--- src/rtl/clock_period_meter.sv ---
// clock_period_meter
//   Measures the half-period of a divided square wave (slow_in) in cycles of
//   the fast clock, and reports the equivalent scaler setting (half-period - 1)
//   once two consecutive half-periods agree.
//
// Parameters
//   SCALER_WIDTH  scaler_out and the interval counter are SCALER_WIDTH+1 bits.
//
// Ports
//   clk           fast system clock, all logic on posedge
//   rst_n         asynchronous active-low reset
//   slow_in       divided clock, asynchronous to clk
//   rise_tick     1-cycle pulse per accepted rising edge of slow_in
//   fall_tick     1-cycle pulse per accepted falling edge of slow_in
//   scaler_out    recovered scaler value, changes only on entry to lock
//   scaler_valid  high while locked
//   timeout       1-cycle pulse when the counter saturates without an edge
//
// Build option
//   CLOCK_PERIOD_METER_GLITCH_FILTER_EN : adds a persistence filter after the
//   synchronizer so single-cycle pulses are rejected (one extra cycle of edge
//   latency, minimum measurable interval becomes 2).
module clock_period_meter #(
  parameter int SCALER_WIDTH = 31
) (
  input  logic                  clk,
  input  logic                  rst_n,
  input  logic                  slow_in,
  output logic                  rise_tick,
  output logic                  fall_tick,
  output logic [SCALER_WIDTH:0] scaler_out,
  output logic                  scaler_valid,
  output logic                  timeout
);

  localparam int            CW      = SCALER_WIDTH + 1;
  localparam logic [CW-1:0] CNT_MAX = '1;
  localparam logic [CW-1:0] CNT_ONE = CW'(1);
  localparam logic [CW-1:0] CNT_PRE = CNT_MAX - CNT_ONE;

  typedef enum logic [1:0] {IDLE, MEASURE, LOCKED} state_t;

  state_t        state;
  logic          s1, s2, s3;
  logic          lvl;
  logic          edge_det;
  logic [CW-1:0] cnt;
  logic [CW-1:0] last_n;

`ifdef CLOCK_PERIOD_METER_GLITCH_FILTER_EN
  logic f;

  // f only follows s2 when s1 already agrees, i.e. the new level has been
  // present on two consecutive samples; a lone 1-cycle pulse never lands.
  always_ff @(posedge clk or negedge rst_n) begin
    if (!rst_n) begin
      s1 <= 1'b0;
      s2 <= 1'b0;
      f  <= 1'b0;
      s3 <= 1'b0;
    end else begin
      s1 <= slow_in;
      s2 <= s1;
      if (s1 == s2) f <= s2;
      s3 <= f;
    end
  end

  assign lvl = f;
`else
  always_ff @(posedge clk or negedge rst_n) begin
    if (!rst_n) begin
      s1 <= 1'b0;
      s2 <= 1'b0;
      s3 <= 1'b0;
    end else begin
      s1 <= slow_in;
      s2 <= s1;
      s3 <= s2;
    end
  end

  assign lvl = s2;
`endif

  // s3 is the previously accepted level; any difference is an edge.
  assign edge_det = lvl ^ s3;

  always_ff @(posedge clk or negedge rst_n) begin
    if (!rst_n) begin
      state        <= IDLE;
      cnt          <= '0;
      last_n       <= '0;
      scaler_out   <= '0;
      scaler_valid <= 1'b0;
      rise_tick    <= 1'b0;
      fall_tick    <= 1'b0;
      timeout      <= 1'b0;
    end else begin
      rise_tick <= edge_det & lvl;
      fall_tick <= edge_det & ~lvl;
      timeout   <= 1'b0;
      if (edge_det) begin
        // cnt holds the distance to the previous edge; restart at 1 so the
        // next edge N cycles later sees exactly N.
        cnt <= CNT_ONE;
        case (state)
          IDLE: state <= MEASURE;
          MEASURE: begin
            last_n <= cnt;
            if (cnt == last_n) begin
              state        <= LOCKED;
              scaler_out   <= cnt - CNT_ONE;
              scaler_valid <= 1'b1;
            end
          end
          LOCKED: begin
            last_n <= cnt;
            if (cnt != last_n) begin
              state        <= MEASURE;
              scaler_valid <= 1'b0;
            end
          end
          default: state <= IDLE;
        endcase
      end else begin
        if (cnt != CNT_MAX) cnt <= cnt + CNT_ONE;
        // Fire only on the step into saturation, so a long stall pulses once.
        // An edge in this same cycle takes the other branch and wins.
        if (cnt == CNT_PRE) begin
          timeout      <= 1'b1;
          state        <= IDLE;
          scaler_valid <= 1'b0;
          last_n       <= '0;
        end
      end
    end
  end

endmodule
--- config.mk ---
export PLATFORM = asap7
export DESIGN_NAME = clock_period_meter
export DESIGN_NICKNAME = d
export VERILOG_FILES = /design/src/rtl/clock_period_meter.sv
export SDC_FILE = /design/constraint.sdc
export NUM_CORES = 1
export LEC_CHECK = 0
export BUFFER_PORTS_ARGS = -buffer_cell BUFx2_ASAP7_75t_R
export CORE_MARGIN = 2
export CORE_UTILIZATION = 40
export CORNER = BC
export CTS_CLUSTER_SIZE = 28
export DETAILED_ROUTE_END_ITERATION = 16
export GPL_ROUTABILITY_DRIVEN = 1
export PLACE_DENSITY = 0.66
export SLEW_MARGIN = 10
export SYNTH_ARGS = -nofsm -noshare
export SYNTH_HDL_FRONTEND = slang
export SYNTH_SLANG_ARGS = --single-unit
--- constraint.sdc ---
# times in ps, capacitances in fF
create_clock -name clk -period 240 [get_ports clk]
set_input_delay 24 -clock clk [delete_from_list [all_inputs] [get_ports clk]]
set_output_delay 24 -clock clk [all_outputs]
set_load 3 [all_outputs]
======== Word level (Yosys, flattened, before mapping) ========
Cells that the tools add are included.
Widths: inputs -> output; s select.
word-level totals
  flip-flop bits (word level) ............. 105
  output and inout port bits .............. 36
  RAM bits ................................ 0
  bits in latches ......................... 0
  memories kept ........................... 0
  bits in read-only memories .............. 0
cells by class
  reduce and logical (&&, ||, !) cells .... 8
  order comparisons ....................... 0
  muxes and demuxes ....................... 17
  bitwise logic cells ..................... 4
  shift-type cells ........................ 0
  divide/modulo/power cells ............... 0
  equality and inequality tests ........... 10
  multiply operators ...................... 0
  $add $sub $neg .......................... 2
operator list
  operator               number
  $mux 32                5
  $add 32x1->32 const B  1
  $eq 32x32->1           1
  $eq 32x32->1 const B   1
  $ne 32x32->1           1
  $ne 32x32->1 const B   1
  $sub 32x1->32 const B  1
  $mux 2                 4
  $mux 1                 6
  $ne 3x3->1 const B     2
  $pmux 2 s3             1
  $reduce_and 3->1       2
  $reduce_and 4->1       1
  $reduce_bool 2->1      2
  $ne 3x1->1 const B     1
  $and 1x1->1            2
  $eq 2x1->1 const B     1
  $eq 2x2->1 const B     1
  $logic_not 2->1        1
  $ne 2x2->1 const B     1
  $pmux 1 s2             1
  $reduce_and 2->1       1
  $reduce_or 2->1        1
  $not 1->1              1
  $xor 1x1->1            1

======== Depth between registers and ports, before layout ========
  depth in word-level cells ............... 4
  gate-level depth with buffers ........... 10

======== Worst setup path after synthesis ========
No wires, ideal clock.
  path type ............................... register -> register
  start point ............................. register cnt[5]
  end point ............................... register cnt[20]
  path slack .............................. -12.9 ps
  stages on the path, launching flop included .. 9
  required time ........................... 225.4 ps
  clock period less this slack ............ 252.9 ps
  path buffers ............................ 2
  setup time .............................. 14.6 ps
  data arrival time ....................... 238.3 ps
  cell sequence ........................... DFFASRHQNx1 BUFx6f OR3x2 OR5x1 BUFx6f OR3x1 OR4x1 XOR2x2 AND2x4
between the ends
  longest elaborated chain between the ends .. 3
  elaborated cells between the ends (all ways) .. 5
  those cells by class .................... 1 x add/sub; 1 x eq/ne; 2 x mux; 1 x reduce/logical
RTL lines
  element                   line  source
  start: declaration        47    logic [CW-1:0] cnt;
  start signal: assignment  127   if (cnt != CNT_MAX) cnt <= cnt + CNT_ONE;
  $add 32x1->32             127
  $mux 32                   127
  $mux 32                   103   if (edge_det) begin
Parallel ways exist; a longest one is shown, timed or not. The select of a mux whose other input is x is not followed.
A chain may end at the register's enable or synchronous reset.

======== Worst setup path after layout ========
  start point ............................. register cnt[4]
  end point ............................... register cnt[20]
The elaborated chain is that of the path after synthesis.

==> metrics.md <==
| Metric | Value |
|---|---|
| Vias in the first global route | `approximately 5.7k` |
| Layout area overhead | `22.37%` |
| Setup repair after global routing missed its margin | `true` |
| Critical Path Fanout Max | `4` |
| Netlist cell types | `40` |
| Die area | `~360 um2` |
| H-tree depth | `3` |
| Vias per cell | `about 6.6` |
| Root Buffer | `BUFx4` |
| RePlAce Congestion | `0.5790` |
| Wl on M2 | `around 750 um` |
| Achievable Freq | `between 3000 and 4000 MHz` |
| Relative slew slack | `0.7607` |
| Avg WL per Cell | `a little over 2 um` |
| CTS Sinks | `about 110` |
| M3 wire length | `925 um` |
| R2R cell count | `7` |
| Clk Latency, worst-skew pair | `about 52 ps` |
| Core area | `roughly 220 um2` |
| Drt pass-1 iters | `4` |
| # DRC | `0` |
| CP Capture Type | `flip-flop` |
| Final Hold Fails | `0` |
| Power Density | `19570 mW/mm2` |
| Largest net degree at the start of global routing | `63` |
| # port buffers | `38` |
| Routed WL | `1858 um` |
| GRT Total Usage | `0.06294` |
| ANT nets after route | `0` |
| DP Wirelength | `~1400 um` |
| Post-synthesis cell count | `~580` |
| Fillers | `about 1.1k` |
| YS warnings | `1` |
| Syn Area/Cell | `between 0.15 and 0.2 um2` |
| Max-cap violations | `0` |
| Worst slew pin tran | `~77 ps` |
| Max Root-Sink Buffers | `2` |
| Maximum vdd drop | `around 5.6 mV` |
| I/O pin count | `39` |
| Global-route wire length before repair | `2965 um` |
| Commonest non-fill, non-tap cells in the layout | `105 x DFFASRHQNx1, 105 x TIEHIx1, 88 x BUFx3` |
| Clock skew | `~5.5 ps` |
| Final WS setup | `-14.89 ps` |
| Minimum clock period | `~250 ps` |
| Max Slew Vio Count | `0` |
| Placed insts | `about 860` |
| Reg2Reg Launch Point | `cnt[4]$_DFFE_PN0P_` |
| Non-Filler Instances | `between 900 and 1k` |
| TritonCTS clock tree | `built` |
| Worst slack at placement | `-12.96 ps` |
| Grt ovf | `0` |
| Critical setup path kind | `reg2reg` |
| Critical Path RT | `roughly 280 ps` |
| Netlist Area Pre-Place | `about 90 um2` |
| Initial Util | `0.4120` |
| Ratio of cells with drive above 1 in the final layout | `0.3913` |
| # diodes | `0` |
| Vias | `a little over 6k` |
| Row count | `54` |
| HP Class | `in2reg` |
| WHS Path Cells | `4` |
| Final nets | `between 800 and 900` |
| CP Launch Type | `flip-flop` |
| Routed wl M4 | `150 um` |
| Vert. Die Dim | `18.96 um` |
| Leak | `roughly 66 nW` |
| Register bit total from synthesis | `105` |
| Failing checks | `negative setup slack` |
| WP data arrival | `between 200 and 300 ps` |
| Hold path startpoint | `slow_in` |
| DR iter-0 viols | `between 100 and 150` |
| Setup slack, reg-to-reg | `-15 ps` |
| Status | `finished with violations` |
| Endpoints failing setup | `between 60 and 70` |
| Sequential share of the synthesized area | `0.4446` |
| Die boundary width | `18.96 um` |
| Total CTS buffers | `9` |
| Hold EP | `s1$_DFF_PN0_` |
| Reg-to-Reg End | `cnt[20]$_DFFE_PN0P_` |
| Clk pin slew, worst setup/hold paths | `27 ps` |
| Period utilisation layout | `1.062` |
## area by class of cell
class                   instances  area (um2)  share of cell area
multi-input cells             373       42.66              0.3894
well taps                     108       3.149             0.02874
tie cells                     105       4.593             0.04192
clock inverters                 5      0.4520            0.004125
flip-flops and latches        105       39.80              0.3633
repair buffers                161       15.67              0.1430
inverters                      45       1.968             0.01796
clock buffers                  11       1.268             0.01158
## where the power goes
group	internal (mW)	switching [mW]
Sequential	0.630	0.0700
Clock	0.142	0.233
Combinational	0.533	0.537
Total	1.31	0.839
## registers in the layout (all words and copies together) (netlist names), 2 cells and up
register    count
scaler_out     32
cnt            32
state           2
last_n         32
## routing by layer
metal / GRT usage / part of all wire
M2: 0.1511 / 0.40
M7: 0 / 0
M5: 0.01257 / 0.017
M6: 0 / 0
M3: 0.1266 / 0.50
M4: 0.01545 / 0.081
## critical path: stages, from the launching register on
cell and delay (ps):
DFFASRHQNx1 52, BUFx3 19, OR3x2 26, OR5x2 42, OR3x1 29, OR4x1 32
XOR2x2 27, AND2x4 13
## cell families (layout without fill, tap and decap cells)
| kind of cell | after synthesis | count (layout) | share of synthesized area |
|---|---|---|---|
| AO/OA/AOI/OAI | 116 | 116 | 0.1444 |
| XOR/XNOR | 68 | 68 | 0.1221 |
| other | 1 | 105 | 0.0004885 |
| flip-flops | 105 | 105 | 0.4446 |
| buffers and inverters | 99 | 222 | 0.08289 |
| AND/OR/NAND/NOR | 188 | 188 | 0.2040 |
| adder cells (fa/ha/maj) | 1 | 1 | 0.001466 |
## metrics by stage
step	total power, mW	setup TNS, ps	area (um2)	hold slack [ps]	utilization
after floorplan	1.475	-6.685	94.62	7.097	-
after global placement	1.688	-197.7	103.2	25.17	0.4748
after detailed placement	1.699	-328.6	103.2	25.21	0.4748
after CTS	2.104	-558.6	107.4	1.928	0.4943
after global routing	2.227	-848.0	109.6	0.9313	0.5042
final	2.145	-509.2	109.6	3.027	0.5042
## timing repair
action | in CTS | in global routing
setup endpoints to repair | 50 | 91
hold buffers | 5 | 1
resized for setup | 16 | 18
setup buffers | 12 | 12
pin swaps | 11 | 36
cloned | 3 | 3
hold endpoints to repair | 13 | 1
## cells in the mapped netlist
cell | count | area (um2)
AND2x4 | 1 | 0.1458
OR3x2 | 2 | 0.2041
TIEHIx1 | 1 | 0.04374
OR2x2 | 12 | 1.050
OA21x2 | 16 | 1.633
INVx1 | 45 | 1.968
NAND2x2 | 1 | 0.1458
NOR2x1 | 27 | 2.362
NOR3x1 | 3 | 0.4811
XOR2x2 | 46 | 7.377
MAJx2 | 1 | 0.1312
DFFASRHQNx1 | 105 | 39.80
OR4x1 | 20 | 2.041
AO21x1 | 27 | 2.362
OR5x1 | 6 | 0.6998
BUFx12f | 1 | 0.2624
AOI21x1 | 2 | 0.2333
NAND2x1 | 19 | 1.662
AND5x2 | 3 | 0.8748
NOR3x2 | 1 | 0.2916
XNOR2x2 | 20 | 3.208
XOR2x1 | 1 | 0.1750
AOI22x1 | 1 | 0.1458
OA31x2 | 1 | 0.2187
BUFx2 | 16 | 1.166
AO221x1 | 1 | 0.1458
AOI211x1 | 4 | 0.6998
XNOR2x1 | 1 | 0.1750
AND3x1 | 21 | 1.837
AND5x1 | 2 | 0.2333
OAI21x1 | 50 | 5.832
BUFx6f | 10 | 1.458
OR3x1 | 50 | 4.374
OA211x2 | 12 | 1.400
AND2x2 | 12 | 1.050
AND3x2 | 2 | 0.2041
AND4x1 | 6 | 0.6124
AO22x1 | 2 | 0.2624
BUFx4f | 7 | 0.8165
BUFx3 | 20 | 1.750
## worst max-delay path by stage
stage	depth (start not counted)	from	slack (ps)	to
detailed placement	7	cnt[4]$_DFFE_PN0P_	-13	scaler_out[1]$_DFFE_PN0P_
finish	7	cnt[4]$_DFFE_PN0P_	-15	cnt[20]$_DFFE_PN0P_
floorplan	8	cnt[10]$_DFFE_PN0P_	-4	cnt[20]$_DFFE_PN0P_
CTS	7	cnt[4]$_DFFE_PN0P_	-13	cnt[20]$_DFFE_PN0P_
global route	7	cnt[6]$_DFFE_PN0P_	-18	scaler_out[12]$_DFFE_PN0P_
global placement	6	cnt[9]$_DFFE_PN0P_	-8	cnt[20]$_DFFE_PN0P_
(Power assumes the default switching activity.)
